`src/rtl/drm_stream_bridge_pkg.sv`:
```
// Shared field positions, link state and TX sample layout for the DRM stream bridge.
package drm_stream_bridge_pkg;

   localparam int CS_BIT   = 5;
   localparam int CYC_BIT  = 4;
   localparam int ADR_HI   = 3;
   localparam int ADR_LO   = 2;
   localparam int WE_BIT   = 1;
   localparam int DAT_BIT  = 0;

   localparam int ACK_BIT  = 3;
   localparam int INTR_BIT = 2;
   localparam int STA_BIT  = 1;
   localparam int RDAT_BIT = 0;

   localparam int TX_USED_BITS = 6;
   localparam int RX_USED_BITS = 4;

   typedef enum logic {LINK_DOWN = 1'b0, LINK_UP = 1'b1} link_state_t;

   // Field order matches the TX word bit positions above (cs is the MSB).
   typedef struct packed {
      logic       cs;
      logic       cyc;
      logic [1:0] adr;
      logic       we;
      logic       dat;
   } tx_sample_t;

   function automatic logic [31:0] tx_word(input tx_sample_t s);
      return {{(32 - TX_USED_BITS){1'b0}}, s};
   endfunction

endpackage

```
`src/rtl/drm_stream_sync_fifo.sv`:
```
// Synchronous FIFO with registered head (dout valid whenever !empty) and sync flush.
// Write on full is ignored unless a read frees the slot in the same cycle.
module drm_stream_sync_fifo #(
   parameter int WIDTH = 6,
   parameter int DEPTH = 16
) (
   input  logic             clk,
   input  logic             rst,
   input  logic             flush,
   input  logic             wr_en,
   input  logic [WIDTH-1:0] din,
   input  logic             rd_en,
   output logic [WIDTH-1:0] dout,
   output logic             full,
   output logic             empty
);

   localparam int AW = $clog2(DEPTH);

   logic [WIDTH-1:0] mem [DEPTH];
   logic [AW-1:0]    wr_ptr;
   logic [AW-1:0]    rd_ptr;
   logic [AW:0]      count;
   logic             wr_ok;
   logic             rd_ok;

   assign full  = (count == (AW+1)'(DEPTH));
   assign empty = (count == '0);
   assign rd_ok = rd_en && !empty;
   assign wr_ok = wr_en && (!full || rd_ok);

   always_ff @(posedge clk) begin
      if (wr_ok) begin
         mem[wr_ptr] <= din;
      end
   end

   always_ff @(posedge clk) begin
      if (rst || flush) begin
         wr_ptr <= '0;
         rd_ptr <= '0;
         count  <= '0;
         dout   <= '0;
      end else begin
         if (wr_ok) wr_ptr <= wr_ptr + AW'(1);
         if (rd_ok) rd_ptr <= rd_ptr + AW'(1);
         count <= count + (AW+1)'(wr_ok) - (AW+1)'(rd_ok);
         // Head register: bypass the write when the queue is (or becomes) empty.
         if (wr_ok && (empty || (rd_ok && count == (AW+1)'(1)))) begin
            dout <= din;
         end else if (rd_ok) begin
            dout <= mem[rd_ptr + AW'(1)];
         end
      end
   end

endmodule

```
`src/rtl/drm_controller_stream_bridge.sv`:
```
// Packs DRM controller bus-master pins into TX stream words and unpacks RX words onto its inputs.
// Pin-to-tdata latency 2 cycles; TX stalls buffer in a FIFO (overflow sticky), RX is always ready.
module drm_controller_stream_bridge
   import drm_stream_bridge_pkg::*;
#(
   parameter int FIFO_DEPTH   = 16,
   parameter int LINK_TIMEOUT = 1024
) (
   input  logic        drm_aclk,
   input  logic        drm_arst,
   input  logic        drm_bus_master_o_cs,
   input  logic        drm_bus_master_o_cyc,
   input  logic [1:0]  drm_bus_master_o_adr,
   input  logic        drm_bus_master_o_we,
   input  logic        drm_bus_master_o_dat,
   output logic        drm_bus_master_i_ack,
   output logic        drm_bus_master_i_intr,
   output logic        drm_bus_master_i_sta,
   output logic        drm_bus_master_i_dat,
   output logic        drm_to_uip_tvalid,
   input  logic        drm_to_uip_tready,
   output logic [31:0] drm_to_uip_tdata,
   input  logic        uip_to_drm_tvalid,
   output logic        uip_to_drm_tready,
   input  logic [31:0] uip_to_drm_tdata,
   output logic        link_up,
   output logic        tx_overflow,
   output logic        rx_format_err
);

   localparam int CW = (LINK_TIMEOUT > 2) ? $clog2(LINK_TIMEOUT) : 1;
   localparam logic [CW-1:0] CNT_MAX = CW'(LINK_TIMEOUT - 1);

   tx_sample_t  sample_q;
   tx_sample_t  last_pushed;
   link_state_t state;
   link_state_t state_nxt;
   logic [CW-1:0] tmo_cnt;

   logic rx_beat;
   logic link_drop;
   logic push_req;
   logic push_ok;
   logic pop;
   logic fifo_full;
   logic fifo_empty;
   logic [TX_USED_BITS-1:0] fifo_dout;

   assign uip_to_drm_tready = ~drm_arst;
   assign rx_beat           = uip_to_drm_tvalid && uip_to_drm_tready;
   assign link_up           = (state == LINK_UP);

   always_comb begin
      state_nxt = state;
      case (state)
         LINK_DOWN: if (rx_beat) state_nxt = LINK_UP;
         LINK_UP:   if (!rx_beat && tmo_cnt == CNT_MAX) state_nxt = LINK_DOWN;
         default:   state_nxt = LINK_DOWN;
      endcase
   end

   assign link_drop = (state == LINK_UP) && (state_nxt == LINK_DOWN);

   // cyc=1 carries serial data, so every cycle is a word even if the pins repeat.
   assign push_req = link_up && (sample_q.cyc || (sample_q != last_pushed));
   assign pop      = drm_to_uip_tvalid && drm_to_uip_tready;
   assign push_ok  = push_req && (!fifo_full || pop);

   always_ff @(posedge drm_aclk) begin
      if (drm_arst) begin
         sample_q              <= '0;
         last_pushed           <= '0;
         state                 <= LINK_DOWN;
         tmo_cnt               <= '0;
         drm_bus_master_i_ack  <= 1'b0;
         drm_bus_master_i_intr <= 1'b0;
         drm_bus_master_i_sta  <= 1'b0;
         drm_bus_master_i_dat  <= 1'b0;
         tx_overflow           <= 1'b0;
         rx_format_err         <= 1'b0;
      end else begin
         sample_q <= '{cs:  drm_bus_master_o_cs,
                       cyc: drm_bus_master_o_cyc,
                       adr: drm_bus_master_o_adr,
                       we:  drm_bus_master_o_we,
                       dat: drm_bus_master_o_dat};
         state <= state_nxt;

         if (rx_beat || state == LINK_DOWN) begin
            tmo_cnt <= '0;
         end else if (tmo_cnt != CNT_MAX) begin
            tmo_cnt <= tmo_cnt + CW'(1);
         end

         if (link_drop) begin
            last_pushed <= '0;
         end else if (push_ok) begin
            last_pushed <= sample_q;
         end

         if (push_req && fifo_full && !pop) begin
            tx_overflow <= 1'b1;
         end

         if (link_drop) begin
            drm_bus_master_i_ack  <= 1'b0;
            drm_bus_master_i_intr <= 1'b0;
            drm_bus_master_i_sta  <= 1'b0;
            drm_bus_master_i_dat  <= 1'b0;
         end else if (rx_beat) begin
            drm_bus_master_i_ack  <= uip_to_drm_tdata[ACK_BIT];
            drm_bus_master_i_intr <= uip_to_drm_tdata[INTR_BIT];
            drm_bus_master_i_sta  <= uip_to_drm_tdata[STA_BIT];
            drm_bus_master_i_dat  <= uip_to_drm_tdata[RDAT_BIT];
         end

         if (rx_beat && (|uip_to_drm_tdata[31:RX_USED_BITS])) begin
            rx_format_err <= 1'b1;
         end
      end
   end

   drm_stream_sync_fifo #(
      .WIDTH (TX_USED_BITS),
      .DEPTH (FIFO_DEPTH)
   ) u_tx_fifo (
      .clk   (drm_aclk),
      .rst   (drm_arst),
      .flush (link_drop),
      .wr_en (push_ok),
      .din   (sample_q),
      .rd_en (pop),
      .dout  (fifo_dout),
      .full  (fifo_full),
      .empty (fifo_empty)
   );

   assign drm_to_uip_tvalid = !fifo_empty;
   assign drm_to_uip_tdata  = tx_word(tx_sample_t'(fifo_dout));

endmodule
```
`config.mk`:
```
export PLATFORM = asap7
export DESIGN_NAME = drm_controller_stream_bridge
export DESIGN_NICKNAME = d
export VERILOG_FILES = /design/src/rtl/drm_stream_bridge_pkg.sv /design/src/rtl/drm_stream_sync_fifo.sv /design/src/rtl/drm_controller_stream_bridge.sv
export SDC_FILE = /design/constraint.sdc
export NUM_CORES = 1
export LEC_CHECK = 0
export BUFFER_PORTS_ARGS = -buffer_cell BUFx2_ASAP7_75t_R
export CAP_MARGIN = 20
export CORE_ASPECT_RATIO = 0.7
export CORE_MARGIN = 1
export CORE_UTILIZATION = 50
export CORNER = BC
export CTS_BUF_LIST = BUFx16f_ASAP7_75t_R
export DETAILED_ROUTE_END_ITERATION = 10
export GPL_ROUTABILITY_DRIVEN = 0
export PLACE_DENSITY = 0.71
export SYNTH_ARGS = -nofsm -noshare
export SYNTH_HDL_FRONTEND = slang
export SYNTH_SLANG_ARGS = --single-unit
```
`constraint.sdc`:
```
# times in ps, capacitances in fF
create_clock -name drm_aclk -period 690 [get_ports drm_aclk]
set_clock_uncertainty 5 [all_clocks]
set_input_delay 34.5 -clock drm_aclk [delete_from_list [all_inputs] [get_ports drm_aclk]]
set_output_delay 34.5 -clock drm_aclk [all_outputs]
set_load 5 [all_outputs]
```
==> results.yml, run 1 <==
final_layout:
  fin_cells: 908
  area_growth_pct: 9.90
  multi_input_area_um2: 51.0
  diodes: 0
  fill_cells: 934
  postLayoutCoreUtil_pct: 56.7
  drive_gt1_share_pct: 39.2
  nets: 852
  layout.area.seq_um2: 42.0
synth:
  synth-compound-area-share_pct: 25.0
  yosys.area_share.adder_pct: 0.200
  synth_top_cell_area_share_pct: 41.2
  synthXorXnorAreaFrac_pct: 2.70
  synth-simple-area-share_pct: 22.1
  synth_top_area_cell: "DFFHQNx1"
  avgSynthCellArea_um2: 0.131
  yosysSeqAreaShare_pct: 41.2
  synth_most_common_cell: "DFFHQNx1"
  ys_ff_latch: 144
  synth_cells: 777
  synthTopCellsByArea: "DFFHQNx1 41%, OA21x2 9.4%, NAND2x1 9.4%"
  ys.flop_type: "DFFHQNx1"
  async_flop_share_pct: 0
  synth_comb_area_leader: "compound AO/OA/AOI/OAI gates"
  yosys_warnings: 1
  synth_common_cells: "144 x DFFHQNx1, 109 x NAND2x1, 94 x OA21x2"
  synth_cell_type_count: 39
  mappedNetlistArea_um2: 102
sta:
  setup_viol: 0
  finalCritPeriodShare_pct: 52.8
  fin_tns_setup_ps: 0
  max_freq_ghz: 2.74
  tightest_slew_ps: 191
  fin_crit_ps: 364
  finalHoldViolations: 0
  rsz0062_at_grt: "no"
  setup_ws_ps: 326
  relSlewSlack_pct: 40.3
  slew_violations: 0
pwr:
  total_power_mw: 1.26
  seqPwrFrac_pct: 35.9
  swShare_pct: 30.5
  intPower_uw: 879
  power.density_nw_per_um2: 11300
  p_leak_nw: 74.9
  p_sw_uw: 385
  clkPwrFrac_pct: 34.7
  combPwrFrac_pct: 29.4
  irDropWorstVdd_v: 0.00535
routing:
  drt_pass1_iterations: 4
  wl_per_cell_um: 2.49
  finalWirelength_um: 2260
  drt-initial-drc-count: 191
  ant_nets: 0
  drc: 0
  viasPerCell: 7.92
  via_count: 7192
floorplanning:
  io_pins: 83
  dieArea_um2: 266
  die-height_um: 13.9
  rows: 43
  core_um2: 197
  start_util_pct: 51.6
  die_x_um: 19.1
global_routing:
  track_usage_pct: 10.4
  grt_max_degree: 42
  grt_first_pass_wirelength_um: 3400
  gr-total-overflow: 0
  first_global_vias: 6267
placed_design:
  dpl.hpwl_um: 1630
  place_inst: 865
  place_ws_ps: 330
  port_buffers: 56
setup_path:
  rrSetupSlack_ps: 326
  critPathRequiredTime_ps: 722
  slowest_delay_ps: 67
  cp_slowest_cell: "OAI21x1"
  crit_path_start_kind: "register"
  critPathKind: "register to register"
  cpMostUsedCell: "INVx1"
  path_max_fanout: 27
  cp_cell_sequence: "INVx1 > OR5x2 > OAI21x1 > NOR2x1 > FAx1 > OR4x1 > INVx1 > AO21x1 > XNOR2x2 > AND2x2"
  arrival_ps: 396
  cp-end-kind: "register"
clock_tree:
  cts_made_buffers: 17
  clkSlewWorstSetupHoldPaths_ps: 9
  cts-root-buf: "BUFx16f"
  htreeDepth: 4
  cts_tree: "done"
  clkLatencyLatePin_ps: 49
  cts_sinks: 144
  clk_path_buf_depth: 2
worst_hold_path:
  hp-class: "primary input to register"
run:
  maxCapViolCount: 0
outcome:
  outcome: "complete, no violations"
-- final cells by class --
| type | count | share of cell area [%] |
|---|---|---|
| clock buffer | 21 | 6.01 |
| clock inverter | 11 | 1.09 |
| inverter | 54 | 2.11 |
| multi-input combinational | 497 | 45.5 |
| sequential | 144 | 37.5 |
| tap | 86 | 2.24 |
| tie | 26 | 1.02 |
| timing repair buffer | 69 | 4.57 |
-- repair_timing --
item                                   CTS  global route
endpoints found under the hold margin   11             0
setup endpoints to repair                0             0
setup buffers                            0             0
hold buffers                            11             0
resized for setup                        0             0
-- sequential cells by signal (all words and copies together), names as in the netlist --
signal / flops
u_tx_fifo.count: 5
tx_overflow: 1
tmo_cnt: 10
link_up: 1
drm_bus_master_i_sta: 1
sample_q: 6
last_pushed: 6
rx_format_err: 1
drm_bus_master_i_ack: 1
u_tx_fifo.dout: 6
u_tx_fifo.rd_ptr: 4
drm_bus_master_i_intr: 1
u_tx_fifo.mem: 96
drm_bus_master_i_dat: 1
u_tx_fifo.wr_ptr: 4
-- layer usage --
metal	up-vias	routed length [um]	GRT usage [%]
M7	-	0	0
M6	0	1	0
M5	3	85	2.99
M4	104	316	5.07
M3	571	935	17.1
M2	3853	921	26.2
M1	2661	-	-
-- layout by cell type, fill, tap and decap left out, drive strengths merged --
master	n
AND2	47
AND3	13
AND4	5
AND5	1
AO21	26
AO221	3
AO32	19
AOI21	27
AOI211	5
BUF	90
CKINVDC	2
DFFHQN	144
FA	1
INV	63
NAND2	110
NOR2	19
NOR3	1
OA21	94
OA211	36
OA22	6
OA222	4
OAI21	9
OAI22	1
OR2	16
OR3	18
OR4	14
OR5	5
TIELO	26
XNOR2	12
XOR2	5
-- final timing paths --
kind | startpoint | end | cells after the start
setup / recovery | sample_q[4] | u_tx_fifo.count[4] | 10
hold / removal | drm_arst | tx_overflow | 3
hold reg to reg | u_tx_fifo.mem[3][0] | u_tx_fifo.mem[3][0] | 1
setup reg to reg | sample_q[4] | u_tx_fifo.count[4] | 10
-- power by group through the flow --
stage               Clock (mW)  Sequential (mW)  Combinational, mW
floorplan                    0            0.439              0.347
global placement             0            0.460              0.362
detailed placement           0            0.461              0.366
CTS                      0.440            0.453              0.369
global route             0.452            0.456              0.385
finish                   0.439            0.454              0.372
-- worst max-delay path, delay by kind of cell, from the launching register on --
kind | cells | cell delay [ps]
adder cells (fa/ha/maj) | 1 | 33
flip-flops | 1 | 50
buffers and inverters | 2 | 43
XOR/XNOR | 1 | 20
AND/OR/NAND/NOR | 4 | 115
AO/OA/AOI/OAI | 2 | 83
-- kinds of logic (layout without fill, tap and decap cells) --
kind of cell / after synthesis / after routing
flops: 144 / 144
xor+xnor: 17 / 17
compound gates: 230 / 230
fa+ha+maj: 1 / 1
other cells: 1 / 26
simple gates: 249 / 249
buf+inv: 135 / 155
-- per-stage QoR --
stage / cell area [um^2] / hold slack, ps
floorplan: 103 / 24.2
global placement: 103 / 31.3
detailed placement: 103 / 31.3
CTS: 112 / 1.42
global route: 112 / 1.97
finish: 112 / 3.29
No activity file was read; power rests on OpenSTA's default activity.
==> inputs of run 2 (changes only) <==
--- a/config.mk
+++ b/config.mk
@@ -14,7 +14,7 @@
 export CTS_BUF_LIST = BUFx16f_ASAP7_75t_R
 export DETAILED_ROUTE_END_ITERATION = 10
 export GPL_ROUTABILITY_DRIVEN = 0
-export PLACE_DENSITY = 0.71
+export PLACE_DENSITY = 0.74
 export SYNTH_ARGS = -nofsm -noshare
 export SYNTH_HDL_FRONTEND = slang
 export SYNTH_SLANG_ARGS = --single-unit
==> constraint.sdc (replaced) <==
# times in ps, capacitances in fF
create_clock -name drm_aclk -period 320 [get_ports drm_aclk]
set_clock_uncertainty 5 [all_clocks]
set_input_delay 16 -clock drm_aclk [delete_from_list [all_inputs] [get_ports drm_aclk]]
set_output_delay 16 -clock drm_aclk [all_outputs]
set_load 5 [all_outputs]
==> run 2 against run 1 <==
Net effect: via count increased by 0.24%; sequential power increased by 110%; sequential share of layout area decreased by 0.50 points; final cell count increased by 3.4%; utilization increased by 0.76 points; global-route usage decreased by 0.32 points; sequential cell count unchanged.
==> results.yml, run 2 (synthesized netlist as in run 1, its figures left out) <==
sta:
  relSlewSlack_pct: 66.9
  rsz0062_at_grt: "no"
  finalCritPeriodShare_pct: 85.0
  tightest_slew_ps: 106
  hold_slack_ps: 2.17
  fin_tns_setup_ps: 0
  setup_viol: 0
  slew_violations: 0
  fin_crit_ps: 272
  max_freq_ghz: 3.68
  finalHoldViolations: 0
pwr:
  power.density_nw_per_um2: 23500
  p_leak_nw: 76.5
  irDropWorstVdd_v: 0.00956
final_layout:
  nets: 884
  layout.area.seq_um2: 42.0
  multi_input_area_um2: 51.0
  drive_gt1_share_pct: 41.5
  largest_register_ffs: 96
  regMostFlops: "u_tx_fifo.mem"
  fill_cells: 919
  reg_top3: "u_tx_fifo.mem: 96 flops, tmo_cnt: 10 flops"
  diodes: 0
  layout_common_cells: "144 x DFFHQNx1, 109 x NAND2x1, 94 x OA21x2"
  area_growth_pct: 11.4
  final_common_cell: "DFFHQNx1"
clock_tree:
  clkLatencyLatePin_ps: 48
  cts_resized: 0
  cts_tree: "done"
  cts_hold_buf: 30
  clk_path_buf_depth: 2
  clkSlewWorstSetupHoldPaths_ps: 10
  cts_made_buffers: 17
  cts_sinks: 144
  postCtsSetupBuffers: 0
  cts-root-buf: "BUFx16f"
  htreeDepth: 4
routing:
  wl_per_cell_um: 2.33
  drt-initial-drc-count: 200
  via_count: 7209
  drc: 0
  drt_pass1_iterations: 4
  ant_nets: 0
  finalWirelength_um: 2190
  viasPerCell: 7.68
floorplanning:
  start_util_pct: 51.6
  dieArea_um2: 266
  io_pins: 83
  die-height_um: 13.9
  core_um2: 197
  rows: 43
  die_x_um: 19.1
setup_path:
  cp-end-kind: "register"
  critPathRequiredTime_ps: 352
  arrival_ps: 304
  crit_path_start_kind: "register"
  path_max_fanout: 7
  critPathKind: "register to register"
global_routing:
  track_usage_pct: 10.1
  grt_first_pass_wirelength_um: 3360
  gr-total-overflow: 0
  first_global_vias: 6721
  grt_max_degree: 30
worst_hold_path:
  hp-class: "primary input to register"
placed_design:
  dpl.hpwl_um: 1580
  port_buffers: 56
outcome:
  outcome: "complete, no violations"
run:
  maxCapViolCount: 0
==> run 2: cell types whose count changed in the layout (fill, tap and decap cells not counted), sizes merged <==
cell and delta:
BUF +30, INV +3, CKINVDC -2
==> run 2: worst max-delay path: stages (launching register included) <==
cell and delay (ps):
DFFHQNx1 53, AND5x1 39, NOR2x1 14, NAND2x1 17
AND2x2 20, NOR2x1 10, FAx1 27, OR4x1 20
INVx1 6, AO21x1 17, XNOR2x2 21, AND2x2 14
==> run 2: worst paths after layout <==
| path | start | to | slack (ps) | depth (start not counted) |
|---|---|---|---|---|
| setup / recovery | u_tx_fifo.count[2] | u_tx_fifo.count[4] | 48 | 11 |
| hold / removal | drm_arst | tmo_cnt[9] | 2 | 4 |
| setup reg to reg | u_tx_fifo.count[2] | u_tx_fifo.count[4] | 48 | 11 |
| hold reg to reg | u_tx_fifo.mem[3][0] | u_tx_fifo.mem[3][0] | 31 | 1 |
==> run 2: report_power, final <==
part / internal [mW] / switching, mW
sequential: 0.857 / 0.0961
clock: 0.554 / 0.317
combinational: 0.439 / 0.405
total: 1.85 / 0.818
==> run 2: per-stage QoR <==
stage	instances	area (um^2)	total power [mW]	utilization, %	worst slack (ps)
6_report	939	114	2.67	57.5	48.0
5_1_grt	939	114	2.73	57.5	39.2
4_1_cts	939	114	2.66	57.5	46.7
3_5_place_dp	878	104	1.80	52.9	47.0
3_3_place_gp	878	104	1.79	52.9	53.0
2_1_floorplan	802	103	1.69	-	12.1
==> run 2: final cells by class <==
cell class              count  area share (%)
clock buffers              19            5.37
clock inverters            12           0.693
inverters                  54            2.08
multi-input cells         497            44.9
flip-flops and latches    144            37.0
well taps                  86            2.21
tie cells                  26            1.00
repair buffers            101            6.78
==> run 2: metal layers <==
metal | GRT usage, % | routed length [um] | up-vias
M7 | 0.173 | 4 | -
M6 | 0 | 0 | 2
M5 | 2.74 | 77 | 2
M4 | 3.84 | 277 | 99
M3 | 18.5 | 966 | 484
M2 | 24.1 | 863 | 3898
M1 | - | - | 2724
==> inputs of run 3 (changes only) <==
--- a/config.mk
+++ b/config.mk
@@ -14,6 +14,7 @@
 export CTS_BUF_LIST = BUFx16f_ASAP7_75t_R
 export DETAILED_ROUTE_END_ITERATION = 10
 export GPL_ROUTABILITY_DRIVEN = 0
+export HOLD_SLACK_MARGIN = 10.0
 export PLACE_DENSITY = 0.74
 export SYNTH_ARGS = -nofsm -noshare
 export SYNTH_HDL_FRONTEND = slang
==> run 3 against run 2 <==
Net effect: design area rose by 0.83%; clock power barely moved; sequential cell count did not move; final cell count rose by 1.4%; fmax fell by 0.61%; critical path type unchanged; critical endpoint unchanged.
==> results.yml, run 3 (synthesized netlist as in run 1, its figures left out) <==
global_routing:
  gr-total-overflow: 0
  track_usage_pct: 10.2
  grt_max_degree: 30
  grt_busiest_layer: "M2"
  groute.layer.m4.usage_pct: 3.90
  grtUsagem2_pct: 24.3
  grt_first_pass_wirelength_um: 3390
  first_global_vias: 6785
  grt_use_m3_pct: 18.7
placed_design:
  place_ws_ps: 47.0
  dpl.hpwl_um: 1580
  port_buffers: 56
setup_path:
  timing.critical_path.buf_inv: 1
  rrSetupSlack_ps: 46
  path_max_fanout: 7
  crit_path_start_kind: "register"
  cp_slowest_cell: "DFFHQNx1"
  cp_cell_sequence: "AND5x1 > NOR2x1 > NAND2x1 > AND2x2 > NOR2x1 > FAx1 > OR4x1 > INVx1 > AO21x1 > XNOR2x2 > AND2x2"
  critical_path_depth: 11
  slowest_delay_ps: 53
  crit_family: "simple AND/OR/NAND/NOR gates"
  critPathRequiredTime_ps: 351
  cp-end-kind: "register"
  arrival_ps: 305
  ff2ff_path_depth: 11
  critPathKind: "register to register"
sta:
  hold_slack_ps: 13.1
  tightest_slew_ps: 103
  setup_viol: 0
  fin_tns_setup_ps: 0
  max_freq_ghz: 3.65
  finalHoldViolations: 0
  setup_ws_ps: 46.3
  fin_crit_ps: 274
  finalCritPeriodShare_pct: 85.5
  slew_violations: 0
  relSlewSlack_pct: 67.9
  rsz0062_at_grt: "no"
floorplanning:
  io_pins: 83
  rows: 43
  die-height_um: 13.9
  start_util_pct: 51.6
  die_x_um: 19.1
  core_um2: 197
  dieArea_um2: 266
final_layout:
  nets: 897
  area_growth_pct: 12.3
  fill_cells: 902
  diodes: 0
  layout_common_cells: "144 x DFFHQNx1, 109 x NAND2x1, 99 x BUFx2"
  largest_register_ffs: 96
  final_common_cell: "DFFHQNx1"
  postLayoutCoreUtil_pct: 58.0
  drive_gt1_share_pct: 42.4
  regMostFlops: "u_tx_fifo.mem"
  reg_top3: "u_tx_fifo.mem: 96 flops, tmo_cnt: 10 flops"
worst_hold_path:
  hp-class: "primary input to register"
  hold_depth: 4
clock_tree:
  clkSlewWorstSetupHoldPaths_ps: 9
  cts_hold_buf: 43
  cts_tree: "done"
  htreeDepth: 4
  clkLatencyLatePin_ps: 49
  cts-root-buf: "BUFx16f"
  cts_sinks: 144
  clk_path_buf_depth: 2
  postCtsSetupBuffers: 0
  cts_made_buffers: 17
  cts_resized: 0
routing:
  finalWirelength_um: 2210
  ant_nets: 0
  drt-initial-drc-count: 189
  via_count: 7249
  viasPerCell: 7.61
  drt_pass1_iterations: 4
  drc: 0
  wl_per_cell_um: 2.32
pwr:
  p_leak_nw: 77.1
  irDropWorstVdd_v: 0.00952
  power.density_nw_per_um2: 23300
  total_power_mw: 2.67
run:
  maxCapViolCount: 0
outcome:
  outcome: "complete, no violations"
==> run 3: cell count changes in the layout (fill, tap and decap cells not counted), sizes merged <==
cell | before | now
BUF | 120 | 133
==> run 3: per-layer routing <==
layer / routed length [um] / vias to the layer above
M1: - / 2750
M2: 854 / 3915
M3: 974 / 485
M4: 289 / 95
M5: 80 / 2
M6: 0 / 2
M7: 4 / -
==> run 3: per-stage QoR <==
| step | cells | instance area, um^2 |
|---|---|---|
| 2_1_floorplan | 802 | 103 |
| 3_3_place_gp | 878 | 104 |
| 3_5_place_dp | 878 | 104 |
| 4_1_cts | 952 | 114 |
| 5_1_grt | 952 | 114 |
| 6_report | 952 | 114 |
==> run 3: cell type report <==
class / count / area (um^2) / share of cell area (%)
sequential: 144 / 42.0 / 36.7
timing repair buffer: 114 / 8.65 / 7.55
clock buffer: 19 / 6.09 / 5.32
tie: 26 / 1.14 / 0.993
clock inverter: 12 / 0.787 / 0.688
tap: 86 / 2.51 / 2.19
inverter: 54 / 2.36 / 2.06
multi-input combinational: 497 / 51.0 / 44.5
==> run 3: worst paths after layout <==
kind                                        endpoint                 start
worst max-delay path              u_tx_fifo.count[4]    u_tx_fifo.count[2]
worst min register to register  u_tx_fifo.mem[15][5]  u_tx_fifo.mem[15][5]
worst min-delay path                   rx_format_err     uip_to_drm_tvalid
worst max register to register    u_tx_fifo.count[4]    u_tx_fifo.count[2]
==> run 3: where the power goes <==
group	leakage [nW]	switching [mW]	total, mW	internal [mW]
Clock	6.69	0.317	0.871	0.554
Combinational	49.8	0.406	0.847	0.441
Sequential	20.6	0.0958	0.953	0.858
Total	77.1	0.819	2.67	1.85
==> run 3: worst reg2reg max path: stages (launching register included) <==
cell and delay (ps):
DFFHQNx1 53, AND5x1 39, NOR2x1 13, NAND2x1 16, AND2x2 20, NOR2x1 11, FAx1 27, OR4x1 20
INVx1 6, AO21x1 17, XNOR2x2 21, AND2x2 14
